===== src/rtl/fetch_unit.sv =====
// Instruction-fetch stage: owns the PC, captures the memory word into IF/ID, stops on HALT.
// Optional FETCH_PERF_CNT_EN adds a saturating 16-bit count of valid fetches (fetch_count).
module fetch_unit #(
  parameter int                  PC_W        = 8,
  parameter int                  INSTR_W     = 19,
  parameter int                  OPC_W       = 5,
  parameter logic [PC_W-1:0]     RESET_PC    = '0,
  parameter logic [OPC_W-1:0]    HALT_OPCODE = 5'b11111
) (
  input  logic               clk,
  input  logic               rst_n,
  input  logic               stall,
  input  logic               redirect,
  input  logic [PC_W-1:0]    redirect_pc,
  input  logic [INSTR_W-1:0] instruction,
  output logic [PC_W-1:0]    pc,
`ifdef FETCH_PERF_CNT_EN
  output logic [15:0]        fetch_count,
`endif
  output logic [INSTR_W-1:0] if_instr,
  output logic [PC_W-1:0]    if_pc,
  output logic               if_valid,
  output logic               halted
);

  typedef enum logic [1:0] {BOOT, RUN, HALTED} state_t;

  state_t             state_q, state_d;
  logic [PC_W-1:0]    pc_q, pc_d;
  logic [INSTR_W-1:0] if_instr_q, if_instr_d;
  logic [PC_W-1:0]    if_pc_q, if_pc_d;
  logic               if_valid_q, if_valid_d;
  logic               halted_q, halted_d;
  logic               advance;

  wire [OPC_W-1:0] opcode = instruction[INSTR_W-1 -: OPC_W];

  always_ff @(posedge clk or negedge rst_n) begin
    if (!rst_n) begin
      state_q    <= BOOT;
      pc_q       <= RESET_PC;
      if_instr_q <= '0;
      if_pc_q    <= '0;
      if_valid_q <= 1'b0;
      halted_q   <= 1'b0;
    end else begin
      state_q    <= state_d;
      pc_q       <= pc_d;
      if_instr_q <= if_instr_d;
      if_pc_q    <= if_pc_d;
      if_valid_q <= if_valid_d;
      halted_q   <= halted_d;
    end
  end

  always_comb begin
    state_d    = state_q;
    pc_d       = pc_q;
    if_instr_d = if_instr_q;
    if_pc_d    = if_pc_q;
    if_valid_d = if_valid_q;
    halted_d   = halted_q;
    advance    = 1'b0;
    case (state_q)
      BOOT: begin
        state_d = RUN;
        if (redirect) pc_d = redirect_pc;
      end
      RUN: begin
        if (redirect) begin
          // The word at the old pc is squashed, even if it is a HALT.
          pc_d       = redirect_pc;
          if_valid_d = 1'b0;
        end else if (!stall) begin
          advance    = 1'b1;
          if_instr_d = instruction;
          if_pc_d    = pc_q;
          if_valid_d = 1'b1;
          if (opcode == HALT_OPCODE) begin
            state_d  = HALTED;
            halted_d = 1'b1;
          end else begin
            pc_d = pc_q + PC_W'(1);
          end
        end
      end
      HALTED: begin
        if (redirect) begin
          state_d    = RUN;
          halted_d   = 1'b0;
          pc_d       = redirect_pc;
          if_valid_d = 1'b0;
        end else if (!stall) begin
          if_valid_d = 1'b0;
        end
      end
      default: state_d = BOOT;
    endcase
  end

`ifdef FETCH_PERF_CNT_EN
  logic [15:0] fetch_count_q;

  always_ff @(posedge clk or negedge rst_n) begin
    if (!rst_n)
      fetch_count_q <= '0;
    else if (advance && fetch_count_q != 16'hFFFF)
      fetch_count_q <= fetch_count_q + 16'd1;
  end

  assign fetch_count = fetch_count_q;
`endif

  assign pc       = pc_q;
  assign if_instr = if_instr_q;
  assign if_pc    = if_pc_q;
  assign if_valid = if_valid_q;
  assign halted   = halted_q;

endmodule


===== config.mk =====
export PLATFORM = ihp-sg13g2
export DESIGN_NAME = fetch_unit
export DESIGN_NICKNAME = d
export VERILOG_FILES = /design/src/rtl/fetch_unit.sv
export SDC_FILE = /design/constraint.sdc
export NUM_CORES = 1
export LEC_CHECK = 0
export BUFFER_PORTS_ARGS = -buffer_cell sg13g2_buf_2
export CORE_UTILIZATION = 40
export CTS_BUF_LIST = sg13g2_buf_8
export DETAILED_ROUTE_END_ITERATION = 10
export GPL_TIMING_DRIVEN = 1
export PLACE_DENSITY = 0.65
export SLEW_MARGIN = 15
export SYNTH_ARGS = -nofsm -noshare
export SYNTH_HDL_FRONTEND = slang
export SYNTH_SLANG_ARGS = --single-unit

===== constraint.sdc =====
create_clock -name clk -period 2.9 [get_ports clk]
set_input_delay 0.29 -clock clk [delete_from_list [all_inputs] [get_ports clk]]
set_output_delay 0.29 -clock clk [all_outputs]
set_load 0.01 [all_outputs]

# [After elaboration in Yosys (flattened, before gate mapping)]
# Cells that the tools add are included.
[classes] n_addsub=1 bitwise_logic=2 eq_ne=11 muxes=20 n_reduce_logical=9
[op_table] cell="8-bit two-way mux" n=4
[op_table] cell="8-bit case mux with 2 select lines" n=1
[op_table] cell="3-bit != test, second input constant" n=3
[op_table] cell="8-bit by 1-bit adder with 8-bit output, second input constant" n=1
[op_table] cell="1-bit two-way mux" n=8
[op_table] cell="2-bit two-way mux" n=4
[op_table] cell="2-bit != test, second input constant" n=4
[op_table] cell="4-bit AND reduction" n=2
[op_table] cell="2-bit case mux with 3 select lines" n=1
[op_table] cell="3-bit AND reduction" n=2
[op_table] cell="5-bit == test, second input constant" n=1
[op_table] cell="5-bit AND reduction" n=1
[op_table] cell="1-bit case mux with 2 select lines" n=2
[op_table] cell="2-bit nonzero test" n=2
[op_table] cell="2-bit by 1-bit == test with 1-bit output, second input constant" n=1
[op_table] cell="2-bit == test, second input constant" n=1
[op_table] cell="2-bit zero test" n=1
[op_table] cell="2-bit by 1-bit != test with 1-bit output, second input constant" n=1
[op_table] cell="1-bit inverter" n=2
[op_table] cell="2-bit OR reduction" n=1
[word_totals] register_bits=39 word_cells=49

# [Logic depth before layout (Yosys ltp)]
# Gate-level depths: netlist (run 1).
[depth] word_depth=5 depth_mapped=8 depth_no_buf=4

# [Worst setup path before layout (run 1)]
# OpenSTA, ideal clock, no wires.
[synth_path] path_kind="input port to flip-flop" startpoint="input port instruction[18]" endpoint="register pc_q[1], in the netlist pc[1]" arrival_time_ns=0.879 setup_time_ns=0.128 slack_ns=1.893 cell_stages=6 path_cell_list="and4_1 a221oi_1 buf_2 buf_2 o21ai_1 a22oi_1"
[synth_between] elab_chain_len=3
[synth_rtl] item="from (decl)" line_no="15" source="input logic [INSTR_W-1:0] instruction,"
[synth_rtl] item="5-bit == test" line_no="79" source="if (opcode == HALT_OPCODE) begin"
[synth_rtl] item="3-bit != test (no line)"
[synth_rtl] item="4-bit AND reduction (no line)"
[synth_rtl] item="to (signal assigned)" line_no="48" source="pc_q <= pc_d;"
[synth_rtl] item="to (decl)" line_no="29" source="logic [PC_W-1:0] pc_q, pc_d;"
# No other way between the ends.
# A chain may end at the register's enable or synchronous reset.

# [Final worst setup path (run 1)]
[layout_path] startpoint="register state_q[0]" endpoint="register pc_q[2], in the netlist pc[2]"
[layout_between] elab_chain_len=4 elab_cells_between_ends=10 cone_classes="5 x eq/ne; 1 x mux; 4 x reduce/logical"
[layout_rtl] item="from (decl)" line_no="28" source="state_t state_q, state_d;"
[layout_rtl] item="from (signal assigned)" line_no="47" source="state_q <= state_d;"
[layout_rtl] item="2-bit == test / 2-bit zero test (equally long branches)" line_no="64" source="case (state_q)"
[layout_rtl] item="2-bit OR reduction (no line)"
[layout_rtl] item="2-bit by 1-bit != test with 1-bit output (no line) / 2-bit nonzero test (equally long branches)"
[layout_rtl] item="4-bit AND reduction (no line)"
# Several ways; a longest one is shown, not always the timed one.

==> results.yml, run 1 <==
setup_path:
  critical_path_required_ns: 2.94
  crit_type: "reg2reg"
  timing.critical_path.to_type: "flip-flop"
  critPathArrivalTime_ns: 1.44
  worstSetupStartpointType: "flip-flop"
  cp-startpoint: "state_q[0]"
  r2r-start: "state_q[0]"
  cp_max_fo: 8
placement:
  routabilityCongestion: 0.508
  port-buffer-count: 67
  post-dp-hpwl_um: 5010
routing:
  vias: 1413
  metal4WireLength_um: 39
  ant_nets: 0
  drt_first_pass_iters: 4
  drt_iter0_markers: 48
  routed_wl_um: 6490
  drc: 0
  highest_layer: "Metal4"
  via_per_inst: 5.99
  wl_per_cell_um: 27.5
  metal2Wirelength_um: 3180
  wl_metal3_um: 3270
clock_tree:
  postCtsResizedCells: 0
  cts_hold_buf: 0
  htreeDepth: 3
  worstSkewPairLatency_ns: 0.17
  cts_sinks: 39
  clockBufferDepth: 2
  cts-buffers-inserted: 9
  cts_root_buf: "buf_8"
  tritoncts: "done"
  clk_pin_slew_ns: 0.03
  cts_setup_buffers: 0
sta:
  fmaxAchievable_mhz: 710
  rsz0062_at_grt: "false"
  final_hold_viol_count: 0
  post-route-period-util: 0.485
  finalSetupViolCount: 0
  tightest_slew_ns: 0.232
  slew_headroom: 0.907
  hold-worst-slack_ns: 0.312
  drv_fanout: 0
  final.setup.tns_ns: 0
  fin_crit_ns: 1.41
  fin_skew_ns: 0.00264
  drv_slew: 0
synth:
  syn_avg_cell_area_um2: 21.6
  synth_warnings: 1
  synth_top_area_share: 0.575
  ys_seq_elements: 39
  ys_types: 27
  synthTopCellsByArea: "dfrbpq_1 (58%), mux2_1 (15%), o21ai_1 (4.4%), buf_8 (3.6%), a22oi_1 (2.6%)"
  seq_area_frac_synth: 0.575
  syn_inst: 154
  synth.net_count: 185
  synth_top_area_cell: "dfrbpq_1"
  synthesis.area_um2: 3320
worst_hold_path:
  hp-class: "reg2reg"
  hold_start: "halted"
run_status:
  outcome: "finished clean"
cells_and_area:
  final_nets: 268
  final_cell_mix: "buf_2 (67), dfrbpq_1 (39), mux2_1 (27)"
  nFillCells: 461
  diodes: 0
  drive_gt1_frac: 0.335
  mostFrequentLayoutCell: "buf_2"
  syn_to_final_growth_pct: 23.1
floorplanning:
  die_height_um: 126
  core_area_um2: 7890
  die_area_um2: 15900
  initial_utilization: 0.421
  nWellTaps: 0
  num_rows: 23
  boundaryPins: 68
  die_w_um: 126
power_and_ir_drop:
  total_power_uw: 1460
  ir_worst_vdd_uv: 3020
  p_leak_uw: 0.262
  pwr_density_cell_nw_per_um2: 356
global_routing:
  grt_pass1_vias: 1561
  antenna_found_initial: 0
  grt_usage: 0.0583
  grt_pass1_wl_um: 10100
  overflow: 0
  grt_start_max_net_pins: 9
run:
  drv_cap: 0
[metal layers]
layer | GRT usage | vias up
Metal5 | 0 | -
Metal2 | 0.137 | 651
Metal1 | - | 751
Metal3 | 0.100 | 11
Metal4 | 0 | 0
[through the flow]
| step | instances | worst slack [ns] | area, um^2 | util |
|---|---|---|---|---|
| finish | 236 | 1.49 | 4090 | 0.518 |
| global route | 236 | 1.34 | 4090 | 0.518 |
| CTS | 236 | 1.50 | 4090 | 0.518 |
| detailed placement | 226 | 1.48 | 3870 | 0.491 |
| global placement | 226 | 1.49 | 3870 | 0.491 |
| floorplan | 154 | 1.89 | 3320 | - |
[worst paths after layout]
check / end / slack, ns / cells past startpoint
worst min register to register: halted / 0.31 / 2
min in group asynchronous: if_pc[1] / 0.36 / 1
worst max-delay path: pc[2] / 1.49 / 7
worst min-delay path: halted / 0.31 / 2
worst max register to register: pc[2] / 1.49 / 7
max in group asynchronous: if_instr[7] / 1.81 / 4
[sequential cells by signal, summed over array words and instances, names as in the netlist]
name	flops
if_pc	8
state_q	2
if_valid	1
if_instr	19
halted	1
pc	8
[cells by family after synthesis]
kind of cell	after synthesis	share of synthesized area
AO/OA/AOI/OAI	31	0.0950
buffers and inverters	19	0.0650
flip-flops	39	0.575
multiplexers	27	0.148
AND/OR/NAND/NOR	38	0.117
[worst max-delay path: stages (launching register included)]
cell and delay (ns):
dfrbpq_1 0.21, buf_1 0.17, nand2b_1 0.09, a221oi_1 0.22
buf_1 0.21, buf_1 0.20, o21ai_1 0.08, a22oi_1 0.10
[area by class of cell]
type,instances,area (um^2),area share
clock buffer,9,212,0.0519
clock inverter,1,5.44,0.00133
inverter,9,49.0,0.0120
multi-input combinational,96,1190,0.292
sequential,39,1910,0.467
timing repair buffer,82,717,0.175
[power by group]
group          switching (uW)  internal (uW)  total, uW
Clock                     139            228        368
Sequential               42.8            833        876
Combinational            96.0            117        213
Total                     278           1180       1460
[cell usage after synthesis]
cell type and count:
nor2_1 2, and3_1 3, nand3_1 6, buf_4 1, nand2b_1 4, inv_1 9
nand2b_2 1, a21o_1 4, and2_1 5, buf_2 3, o21ai_1 16, a221oi_1 1
a21oi_1 2, and4_1 4, buf_8 5, nand2_2 1, a22oi_1 8, buf_1 1
nand3b_1 1, dfrbpq_1 39, nor2_2 1, nor4_1 1, nor2b_1 1, nor3_1 2
nand2_1 3, mux2_1 27, nand4_1 3
(Power assumes the default switching activity.)
==> run 2, diff against run 1 <==
- PLACE_DENSITY: 0.65 -> 0.68
- clock period: 2.9 -> 1.2 ns (I/O delays scaled with it)
==> results.yml, run 2 (synthesized netlist as in run 1, its figures left out) <==
routing:
  metal4WireLength_um: 24
  metal2Wirelength_um: 3130
  wl_metal3_um: 3370
  routed_wl_um: 6520
  drc: 0
  ant_nets: 0
  vias: 1398
  via_per_inst: 5.73
  drt_first_pass_iters: 4
  drt_iter0_markers: 41
  wl_per_cell_um: 26.7
sta:
  finalSetupViolCount: 0
  drv_slew: 0
  drv_fanout: 0
  fmaxAchievable_mhz: 993
  post-route-period-util: 0.839
  hold-worst-slack_ns: 0.143
  fin_skew_ns: 0.00323
  fin_crit_ns: 1.01
  rsz0062_at_grt: "false"
  slew_headroom: 0.910
  final.setup.tns_ns: 0
  final_hold_viol_count: 0
  tightest_slew_ns: 0.226
cells_and_area:
  nFillCells: 453
  multi_input_area_um2: 1190
  mostFrequentLayoutCell: "buf_2"
  drive_gt1_frac: 0.352
  largest_reg_flops: 19
  final_nets: 276
  seqCellArea_um2: 1910
  syn_to_final_growth_pct: 26.0
  final_cell_mix: "buf_2 (71), dfrbpq_1 (39), mux2_1 (27)"
  diodes: 0
floorplanning:
  die_height_um: 126
  nWellTaps: 0
  die_area_um2: 15900
  initial_utilization: 0.421
  die_w_um: 126
  num_rows: 23
  boundaryPins: 68
  core_area_um2: 7890
clock_tree:
  cts_sinks: 39
  cts_root_buf: "buf_8"
  cts_hold_buf: 0
  clockBufferDepth: 2
  htreeDepth: 3
  cts-buffers-inserted: 9
  clk_pin_slew_ns: 0.03
  tritoncts: "done"
  worstSkewPairLatency_ns: 0.17
setup_path:
  worstSetupStartpointType: "flip-flop"
  r2r_slack_ns: 0.19
  crit_type: "reg2reg"
  timing.rr.end: "pc[7]"
  worstRegToRegCells: 5
  critical_path_required_ns: 1.24
  cp_max_fo: 7
  critPathArrivalTime_ns: 1.05
  r2r-start: "state_q[0]"
  timing.critical_path.to_type: "flip-flop"
worst_hold_path:
  hold_end: "if_instr[0]"
  hold_start: "instruction[0]"
  hp-class: "in2reg"
  hold_path_depth: 2
power_and_ir_drop:
  p_leak_uw: 0.259
  total_power_uw: 3530
  pwr_density_cell_nw_per_um2: 843
  ir_worst_vdd_uv: 6440
global_routing:
  grt_start_max_net_pins: 9
  grt_usage: 0.0595
  antenna_found_initial: 0
  overflow: 0
  grt_pass1_wl_um: 10100
  grt_pass1_vias: 1491
run_status:
  outcome: "finished clean"
placement:
  port-buffer-count: 67
  post-dp-hpwl_um: 5120
  routabilityCongestion: 0.526
run:
  drv_cap: 0
-- run 2: changes by cell type in the layout (fill, tap and decap cells not counted) --
cell	before	now
buf_8	9	10
buf_2	67	71
buf_4	0	2
buf_1	15	16
-- run 2: repair_timing --
action,4_1_cts,5_1_grt
endpoints found under the setup margin,0,1
resized for setup,0,0
setup buffers,0,3
-- run 2: per-stage QoR --
step / cells / setup WS, ns / area [um^2] / utilization
floorplan: 154 / 0.244 / 3320 / -
global placement: 231 / 0.163 / 3940 / 0.500
detailed placement: 231 / 0.120 / 3940 / 0.500
CTS: 241 / 0.107 / 4160 / 0.527
global route: 244 / 0.0952 / 4180 / 0.530
finish: 244 / 0.193 / 4180 / 0.530
-- run 2: worst max-delay path, cell delays in order (launching register included) --
cell and delay [ns]:
dfrbpq_1 0.23, buf_1 0.18, buf_1 0.18, a21oi_1 0.10, a21o_1 0.12, a22oi_1 0.07
-- run 2: worst max-delay path by stage --
stage / to / cells past startpoint / slack, ns / startpoint
finish: pc[7] / 5 / 0.19 / state_q[0]
floorplan: if_instr[0] / 8 / 0.24 / state_q[1]
detailed placement: pc[0] / 5 / 0.12 / state_q[0]
global route: if_instr[13] / 5 / 0.1 / state_q[1]
global placement: pc[0] / 6 / 0.16 / instruction[18]
CTS: pc[0] / 5 / 0.11 / state_q[0]
-- run 2: power by group --
part	internal, uW	total (uW)	switching (uW)
Sequential	2010	2110	96.6
Clock	552	879	327
Combinational	295	536	241
Total	2860	3530	665
-- run 2: area by class of cell --
| cell class | count | share of cell area |
|---|---|---|
| clock buffer | 9 | 0.0507 |
| clock inverter | 1 | 0.00130 |
| inverter | 9 | 0.0117 |
| multi-input combinational | 96 | 0.285 |
| sequential | 39 | 0.457 |
| timing repair buffer | 90 | 0.194 |
-- run 2: layer usage --
| layer | up-vias | share of wire | GRT usage |
|---|---|---|---|
| Metal3 | 10 | 0.52 | 0.107 |
| Metal5 | - | 0 | 0 |
| Metal2 | 622 | 0.48 | 0.133 |
| Metal1 | 766 | - | - |
| Metal4 | 0 | 0.0037 | 0 |
==> run 3, diff against run 2 <==
- ABC_AREA: unset -> 1
- PLACE_DENSITY: 0.68 -> 0.66
- clock period: 1.2 -> 0.97 ns (I/O delays scaled with it)
==> results.yml, run 3 <==
synth:
  synthesis.area_um2: 3180
  synth_top_area_share: 0.601
  syn_avg_cell_area_um2: 19.0
  synthTopCellsByArea: "dfrbpq_1 (60%), mux2_1 (9.7%), o21ai_1 (6.6%), nand2_1 (5.7%), inv_1 (2.9%)"
  synthFlopType: "dfrbpq_1"
  synth_most_common_cell: "dfrbpq_1"
  synth_commonest_cells: "dfrbpq_1 (39), nand2_1 (25), o21ai_1 (23)"
  synth_top_area_cell: "dfrbpq_1"
  syn_inst: 167
  synth.net_count: 198
  synth_warnings: 1
  seq_area_frac_synth: 0.601
  ys_types: 23
  ys_seq_elements: 39
sta:
  slew_headroom: 0.909
  fin_ws_ns: 0.0329
  final.setup.tns_ns: 0
  finalSetupViolCount: 0
  tightest_slew_ns: 0.227
  fin_skew_ns: 0.00537
  drv_slew: 0
  post-route-period-util: 0.966
  final_hold_viol_count: 0
  drv_fanout: 0
  rsz0062_at_grt: "true"
  fin_crit_ns: 0.937
  fmaxAchievable_mhz: 1070
worst_hold_path:
  hold_end: "if_instr[15]"
  hold_path_depth: 3
  hp-class: "in2reg"
  hold_start: "instruction[15]"
cells_and_area:
  multi_input_area_um2: 1070
  diodes: 0
  syn_to_final_growth_pct: 35.5
  largest_reg_flops: 19
  drive_gt1_frac: 0.376
  final_core_util: 0.558
  final_cell_mix: "buf_2 (73), dfrbpq_1 (36), nand2_1 (24)"
  final_nets: 306
  nFillCells: 443
  seqCellArea_um2: 1920
  mostFrequentLayoutCell: "buf_2"
routing:
  metal2Wirelength_um: 3100
  wl_per_cell_um: 23.6
  vias: 1517
  drt_first_pass_iters: 4
  drc: 0
  routed_wl_um: 6450
  wl_metal3_um: 3320
  via_per_inst: 5.54
  ant_nets: 0
  metal4WireLength_um: 28
  drt_iter0_markers: 43
clock_tree:
  clk_pin_slew_ns: 0.03
  cts_sinks: 39
  clockBufferDepth: 2
  worstSkewPairLatency_ns: 0.17
  cts-buffers-inserted: 9
  cts_hold_buf: 0
  tritoncts: "done"
  cts_root_buf: "buf_8"
  htreeDepth: 3
placement:
  port-buffer-count: 67
  routabilityCongestion: 0.528
  post-place-ws_ns: 0.00845
  post-dp-hpwl_um: 5250
floorplanning:
  nWellTaps: 0
  die_area_um2: 15400
  die_w_um: 124
  boundaryPins: 68
  core_area_um2: 7720
  die_height_um: 124
  num_rows: 23
  initial_utilization: 0.412
setup_path:
  r2r-start: "state_q[1]"
  critical_path_required_ns: 1.01
  worstRegToRegCells: 7
  worstSetupStartpointType: "flip-flop"
  r2r_slack_ns: 0.03
  cp_max_fo: 7
  timing.critical_path.to_type: "flip-flop"
  crit_type: "reg2reg"
  critPathArrivalTime_ns: 0.97
  timing.rr.end: "pc[0]"
run:
  drv_cap: 0
global_routing:
  grt_start_max_net_pins: 9
  grt_pass1_vias: 1616
  overflow: 0
  grt_usage: 0.0592
  antenna_found_initial: 0
  grt_pass1_wl_um: 9940
power_and_ir_drop:
  ir_worst_vdd_uv: 8690
  pwr_density_cell_nw_per_um2: 1560
  p_leak_uw: 0.241
  total_power_uw: 6700
run_status:
  outcome: "finished clean"
[run 3: cell types whose count changed in the layout (fill, tap and decap cells not counted), sizes merged, moves of 3 or more]
cell	previous run	this run
and4	4	0
mux2	27	17
and2	5	0
o21ai	16	23
inv	10	20
a21o	4	1
nor2	3	9
a21oi	2	5
buf	99	112
nand2	4	27
a22oi	8	5
and3	3	0
[run 3: logic make-up (layout without fill, tap and decap cells)]
family          count (synthesis)  count (layout)  synth area share
simple gates                   52              52             0.134
flops                          39              39             0.601
compound gates                 34              34             0.103
buf+inv                        25             132            0.0645
mux                            17              17            0.0971
[run 3: area by class of cell]
cell class / instances / area share
flip-flops and latches: 39 / 0.445
clock buffers: 9 / 0.0493
multi-input cells: 103 / 0.249
inverters: 19 / 0.0261
clock inverters: 1 / 0.00126
repair buffers: 103 / 0.229
[run 3: timing repair]
action / 4_1_cts / 5_1_grt
resized for setup: 1 / 14
setup buffers: 0 / 5
endpoints found under the setup margin: 4 / 28
pin swaps: 0 / 8
endpoints found under the hold margin: 0 / 0
[run 3: metal layers]
metal / track usage / vias to the layer above / part of all wire
Metal2: 0.136 / 694 / 0.48
Metal3: 0.105 / 14 / 0.51
Metal1: - / 809 / -
Metal4: 0 / 0 / 0.0043
Metal5: 0 / - / 0
[run 3: power by group]
group / switching, uW / internal (uW)
clock: 395 / 682
sequential: 283 / 3260
combinational: 1030 / 1050
total: 1710 / 4990
[run 3: how the worst max path moves through the flow]
stage | start | end | slack, ns | depth (start not counted)
2_1_floorplan | pc[0] | pc[6] | 0.08 | 7
3_3_place_gp | state_q[1] | if_instr[14] | 0.01 | 8
3_5_place_dp | state_q[0] | if_instr[10] | 0.008 | 7
4_1_cts | state_q[1] | pc[2] | 0.01 | 7
5_1_grt | state_q[1] | pc[2] | -0.03 | 7
6_report | state_q[1] | pc[0] | 0.03 | 7
[run 3: stage by stage]
stage,hold slack [ns],area (um^2),instances
final,0.114,4310,274
after global routing,0.106,4310,274
after CTS,0.109,4180,269
after detailed placement,0.285,3960,259
after global placement,0.280,3960,259
after floorplan,0.194,3180,167
[run 3: worst max-delay path, cell delays in order, from the launching register on]
cell and delay, ns:
dfrbpq_2 0.19, inv_4 0.03, nand2_2 0.07, nor2_2 0.14
inv_2 0.09, nor2_1 0.13, o21ai_1 0.10, o21ai_1 0.06
